File: src/rtl/trace_capture_fifo.sv
// Retired-instruction trace capture FIFO: tags each commit with a sequence number,
// buffers it for a valid/ready sink and drops (with counting) when the FIFO is full.
module trace_capture_fifo #(
    parameter int DEPTH  = 16,
    parameter int DROP_W = 16
) (
    input  logic                     clk_i,
    input  logic                     rst_i,
    input  logic                     enable_i,
    input  logic                     flush_i,
    input  logic                     trace_valid_i,
    input  logic [31:0]              trace_insn_i,
    input  logic [31:0]              trace_addr_i,
    input  logic                     trace_exception_i,
    input  logic [4:0]               trace_ecause_i,
    input  logic                     trace_interrupt_i,
    input  logic [31:0]              trace_tval_i,
    output logic                     rec_valid_o,
    input  logic                     rec_ready_i,
    output logic [31:0]              rec_seq_o,
    output logic                     rec_drop_o,
    output logic [31:0]              rec_insn_o,
    output logic [31:0]              rec_addr_o,
    output logic                     rec_exc_o,
    output logic [4:0]               rec_ecause_o,
    output logic                     rec_int_o,
    output logic [31:0]              rec_tval_o,
    output logic [$clog2(DEPTH):0]   level_o,
    output logic [DROP_W-1:0]        drop_cnt_o
);

    localparam int AW = $clog2(DEPTH);
    localparam int PW = AW + 1;

    typedef struct packed {
        logic [31:0] seq;
        logic        drop;
        logic [31:0] insn;
        logic [31:0] addr;
        logic        exc;
        logic [4:0]  ecause;
        logic        intr;
        logic [31:0] tval;
    } rec_t;

    rec_t              mem_q [DEPTH];
    logic [PW-1:0]     wr_ptr_q, wr_ptr_d;
    logic [PW-1:0]     rd_ptr_q, rd_ptr_d;
    logic [31:0]       seq_q, seq_d;
    logic              drop_pending_q, drop_pending_d;
    logic [DROP_W-1:0] drop_cnt_q, drop_cnt_d;

    logic [PW-1:0] level;
    logic          empty, full, commit, push, pop, drop;
    rec_t          wr_rec, head;

    assign level  = wr_ptr_q - rd_ptr_q;
    assign empty  = (level == '0);
    assign full   = (level == PW'(DEPTH));
    assign commit = trace_valid_i & enable_i;
    // Flush wins over both sides of the handshake.
    assign pop    = ~empty & rec_ready_i & ~flush_i;
    assign push   = commit & ~flush_i & (~full | pop);
    assign drop   = commit & ~push;

    always_comb begin
        wr_rec        = '0;
        wr_rec.seq    = seq_q;
        wr_rec.drop   = drop_pending_q;
        wr_rec.insn   = trace_insn_i;
        wr_rec.addr   = trace_addr_i;
        wr_rec.exc    = trace_exception_i;
        wr_rec.ecause = trace_ecause_i;
        wr_rec.intr   = trace_interrupt_i;
        wr_rec.tval   = trace_tval_i;
    end

    always_comb begin
        wr_ptr_d       = wr_ptr_q;
        rd_ptr_d       = rd_ptr_q;
        drop_pending_d = drop_pending_q;
        seq_d          = commit ? seq_q + 32'd1 : seq_q;
        drop_cnt_d     = drop_cnt_q;
        if (drop && (drop_cnt_q != '1)) drop_cnt_d = drop_cnt_q + DROP_W'(1);
        if (flush_i) begin
            wr_ptr_d       = '0;
            rd_ptr_d       = '0;
            drop_pending_d = drop_pending_q | ~empty | drop;
        end else begin
            if (push) wr_ptr_d = wr_ptr_q + PW'(1);
            if (pop)  rd_ptr_d = rd_ptr_q + PW'(1);
            if (push)      drop_pending_d = 1'b0;
            else if (drop) drop_pending_d = 1'b1;
        end
    end

    always_ff @(posedge clk_i) begin
        if (rst_i) begin
            wr_ptr_q       <= '0;
            rd_ptr_q       <= '0;
            seq_q          <= '0;
            drop_pending_q <= 1'b0;
            drop_cnt_q     <= '0;
        end else begin
            wr_ptr_q       <= wr_ptr_d;
            rd_ptr_q       <= rd_ptr_d;
            seq_q          <= seq_d;
            drop_pending_q <= drop_pending_d;
            drop_cnt_q     <= drop_cnt_d;
        end
    end

    // Storage needs no reset: the pointers alone decide what is valid.
    always_ff @(posedge clk_i) begin
        if (push) mem_q[wr_ptr_q[AW-1:0]] <= wr_rec;
    end

    // Head fields are forced to zero while empty so stale entries never leak out.
    assign head         = empty ? '0 : mem_q[rd_ptr_q[AW-1:0]];
    assign rec_valid_o  = ~empty;
    assign rec_seq_o    = head.seq;
    assign rec_drop_o   = head.drop;
    assign rec_insn_o   = head.insn;
    assign rec_addr_o   = head.addr;
    assign rec_exc_o    = head.exc;
    assign rec_ecause_o = head.ecause;
    assign rec_int_o    = head.intr;
    assign rec_tval_o   = head.tval;
    assign level_o      = level;
    assign drop_cnt_o   = drop_cnt_q;

endmodule

File: config.mk
export PLATFORM = asap7
export DESIGN_NAME = trace_capture_fifo
export DESIGN_NICKNAME = d
export VERILOG_FILES = /design/src/rtl/trace_capture_fifo.sv
export SDC_FILE = /design/constraint.sdc
export NUM_CORES = 2
export LEC_CHECK = 0
export BUFFER_PORTS_ARGS = -buffer_cell BUFx2_ASAP7_75t_R
export CAP_MARGIN = 20
export CORE_MARGIN = 1
export CORE_UTILIZATION = 63
export CORNER = TC
export DETAILED_ROUTE_END_ITERATION = 12
export HOLD_SLACK_MARGIN = 15.0
export PLACE_DENSITY = 0.88
export SYNTH_ARGS = -nofsm -noshare
export SYNTH_HDL_FRONTEND = slang
export SYNTH_SLANG_ARGS = --single-unit
File: constraint.sdc
# times in ps, capacitances in fF
create_clock -name clk_i -period 530 [get_ports clk_i]
set_clock_uncertainty 15 [all_clocks]
set_input_delay 106 -clock clk_i [delete_from_list [all_inputs] [get_ports clk_i]]
set_output_delay 106 -clock clk_i [all_outputs]
set_load 1 [all_outputs]
* Word level (Yosys, flattened, before mapping)
Memories as Yosys holds them, arrays and structs flattened. A register that Yosys moved wholly into a read port is not among the register bits. Index checks and enable logic that the tools add are counted.
Word-level totals: register bits 59, bits in writable memories 2176, output and inout bits 158, word-level logic and storage cells 38, memories kept 1
Operators by class: add/subtract/negate cells 5, eq/ne operators 2, mux-type cells 8, bitwise gates (word level) 13, reduce and logical (&&, ||, !) cells 4
Memories:
- mem_q | words 16, width 136, rd ports 1, clocked after Yosys merged registers in 1, write ports 1, line 46 | rec_t mem_q [DEPTH];
Operator list (count):
- $mux W136 | 1
- $add A32 B1 Y32 const B | 1
- $add A16 B1 Y16 const B | 1
- $ne A16 B16 Y1 const B | 1
- $add A5 B1 Y5 const B | 2
- $mux W4 | 2
- $and A1 B1 Y1 | 6
- $eq A5 B5 Y1 const B | 1
- $logic_not A5 Y1 | 1
- $mux W1 | 5
- $sub A5 B5 Y5 | 1
- $not A1 Y1 | 4
- $or A1 B1 Y1 | 3
- $reduce_bool A3 Y1 | 1
- $reduce_or A2 Y1 | 1
- $logic_and A1 B1 Y1 | 1

* Depth between registers and ports, before layout
word-level depth 12, gate-level depth with buffers 14, mapped depth without buffers 10

* Worst setup path before layout
Ideal clock, no wire load.
path type flip-flop to output port, from register rd_ptr_q[0], to output rec_seq_o[22], arrival time 372.6 ps, data required time 409.0 ps, path slack 36.4 ps, stages on the path, launching flop included 12, cells stage by stage DFFHQNx1 > INVx1 > AND2x2 > FAx1 > XNOR2x2 > XNOR2x2 > NAND3x1 > AO221x1 > BUFx2 > BUFx2 > BUFx2 > OA21x2
Between the ends: cells in the longest elaborated chain, start to end 3
RTL lines:
- start, declared | line 48 | logic [PW-1:0] rd_ptr_q, rd_ptr_d;
- start signal, assigned | line 106 | rd_ptr_q <= rd_ptr_d;
- $sub A5 B5 Y5 | line 57 | assign level = wr_ptr_q - rd_ptr_q;
- $logic_not A5 Y1 | line 58 | assign empty = (level == '0);
- $mux W136 | line 119 | assign head = empty ? '0 : mem_q[rd_ptr_q[AW-1:0]];
- end, declared | line 20 | output logic [31:0] rec_seq_o,
No other way between the ends.

==> out/metrics.yaml <==
status: "finished, violations left"
failed_checks: "slew limit, setup timing"
dieWidth_um: 51.17
cts_tree: "done"
crit_required_ps: 409
dieHeight_um: 51.17
setup_tns_ps: -14461
portBuffers: 266
drt_wl_total_um: 36610
critPathMaxFanout: 78
syn_to_final_growth_pct: 5.694
p_leak_uw: 1.813
num_rows: 181
cts_buffers: 112
clockBufferDepth: 3
hold_viol_final: 0
fin_crit_sh: 1.248
cpMostUsedCell: "OA211x2"
grt_start_max_net_pins: 180
yosys_most_used_dff: "DFFHQNx1"
layout-drive-gt1-share: 0.3128
route.antenna.remaining_nets: 0
routedWlPerCell_um: 2.937
finalNetCount: 12030
track_usage: 0.1592
yosysSeqAreaShare: 0.4286
cp_slowest_stage_delay_ps: 95
pin_count: 267
cap_violations: 0
dp_hpwl_um: 21830
crit_slowest_cell: "OA211x2"
core_area_sq_um: 2401
whs_ps: 37.11
netlist-cell-type-count: 36
drt-vias-per-instance: 8.742
dieArea_sq_um: 2618
rsz0062_at_grt: "yes"
hold_path.class: "reg2reg"
dp.cells: 12070
grt.overflow.total: 0
pwr_density_cell_nw_per_um2: 6397
cts_sinks: 2239
ys_ff_latch: 2239
arrival_ps: 540
syn_inst: 12140
worst-setup-path-type: "reg2out"
syn-num-nets: 12250
critical_path_buf_inv_count: 3
dr.first_iter.drc_count: 3045
relSlewSlack: -0.7870
grt_pass1_wl_um: 53800
slew_violations: 166
vdd_ir_drop_max_uv: 4229
htreeDepth: 3
async_flop_share: 0
crit_chain: "BUFx12f -> BUFx6f -> OA211x2 -> OR3x1 -> OA211x2 -> OA21x2 -> BUFx3"
start_util: 0.6343
total_power_uw: 10300
gp_congestion: 0.5837
netlist_area_sq_um: 1523
critPathTopFamily: "compound AO/OA/AOI/OAI gates"
r2r_slack_ps: -42
min_period_ps: 661.3
yosys_warnings: 1
antenna_cells: 0
grt_pass1_vias: 97520
drcViolationCount: 0
fin_cells: 12460
postLayoutCoreUtil: 0.6704
cts.clk_slew.worst_paths_ps: 19
num_vias: 108900
worst_setup_path_end_kind: "output pin"
clk_latency_ps: 114
setup_ws_ps: -131.3
finalSetupViolCount: 341
dr.pass1.iters: 6
worstMarginPinSlew_ps: 571.8
worstSetupStartpointType: "flip-flop"
avgSynthCellArea_sq_um: 0.1255
clock.fmax_mhz: 1512
cts_root_buffer: "BUFx16f"
[synthesized netlist by cell type, drive strengths merged (299+ instances only)]
master,instances,area share
NOR2,834,0.048
AND3,299,0.017
BUF,1160,0.057
AND2,925,0.053
NAND2,1311,0.075
DFFHQN,2239,0.43
AO21,1502,0.086
AOI21,399,0.031
INV,977,0.028
OA211,1112,0.085
OR3,525,0.030
OA21,618,0.041
[placed cells by master (no fill, tap or decap), types with 6 or more instances in the layout]
cell type  count
DFFHQNx1    2234
AO21x1      1501
NAND2x1     1303
OA211x2     1112
INVx1        970
AND2x2       906
NOR2x1       828
OA21x2       618
OR3x1        525
AOI21x1      399
BUFx3        346
AND3x1       298
BUFx2        254
OAI21x1      164
BUFx6f       141
BUFx24       121
BUFx10        59
BUFx12f       35
BUFx4f        22
BUFx16f       19
AND2x4        18
OR4x1         14
XNOR2x2       12
XOR2x2        12
INVx3         12
NAND2x2        8
OR2x2          7
NOR2x2         6
[flip-flops by register name, summed over array words and instances (netlist names), named ones only]
signal,cells
drop_cnt_o,16
drop_pending_q,1
mem_q,2176
rd_ptr_q,5
seq_q,32
wr_ptr_q,5
[where the power goes]
| group | total (uW) | internal, uW | switching [uW] | leakage [uW] |
|---|---|---|---|---|
| registers | 5270 | 5180 | 92.0 | 0.484 |
| logic | 646 | 368 | 277 | 1.23 |
| clock network | 4380 | 2580 | 1800 | 0.102 |
| total | 10300 | 8130 | 2170 | 1.81 |
[path summary, 6_finish.rpt]
path,from,endpoint,cells after the start
max,flip-flop,rec_insn_o[8],7
min,mem_q[2][135],mem_q[2][135],1
max reg2reg,rd_ptr_q[0],mem_q[7][72],16
min reg2reg,mem_q[2][135],mem_q[2][135],1
[per-stage QoR]
stage | cell area (sq um) | setup WS (ps)
floorplan | 1523 | 36.41
global placement | 1517 | 15.35
detailed placement | 1517 | 10.68
CTS | 1598 | -111.8
global route | 1610 | -116.1
finish | 1610 | -131.3
[timing repair]
item	4_1_cts	5_1_grt
pin swaps	5	34
gates resized for setup	176	121
cloned	10	15
hold buffers	105	0
setup buffers	15	37
endpoints found under the hold margin	952	0
setup endpoints to repair	138	432
[cell type report]
cell class,count,area (sq um)
Clock buffer,182,61.05
Clock inverter,26,4.418
Fill cell,10360,791.5
Inverter,977,42.95
Multi-Input combinational cell,7762,743.0
Sequential cell,2239,653.0
Tap cell,453,13.21
Timing Repair Buffer,823,92.29
[cells by family after synthesis]
| logic type | Yosys count | share of synthesized area |
|---|---|---|
| adders and majority gates | 2 | 0.0002202 |
| xor gates and xnor gates | 24 | 0.002527 |
| buffers and inverters | 2137 | 0.08494 |
| and+or+nand+nor | 3928 | 0.2262 |
| DFF | 2239 | 0.4286 |
| AOI/OAI and AO/OA | 3807 | 0.2575 |
[layer usage]
| metal | share of wire | track usage | wire [um] |
|---|---|---|---|
| M5 | 0.024 | 0.02567 | 877 |
| M4 | 0.17 | 0.04178 | 6091 |
| M3 | 0.50 | 0.3429 | 18420 |
| M2 | 0.30 | 0.3633 | 11160 |
| M7 | 0.0011 | 0.0001684 | 40 |
| M6 | 0.00057 | 0.00004670 | 21 |
Power figures use the tool's default switching activity.
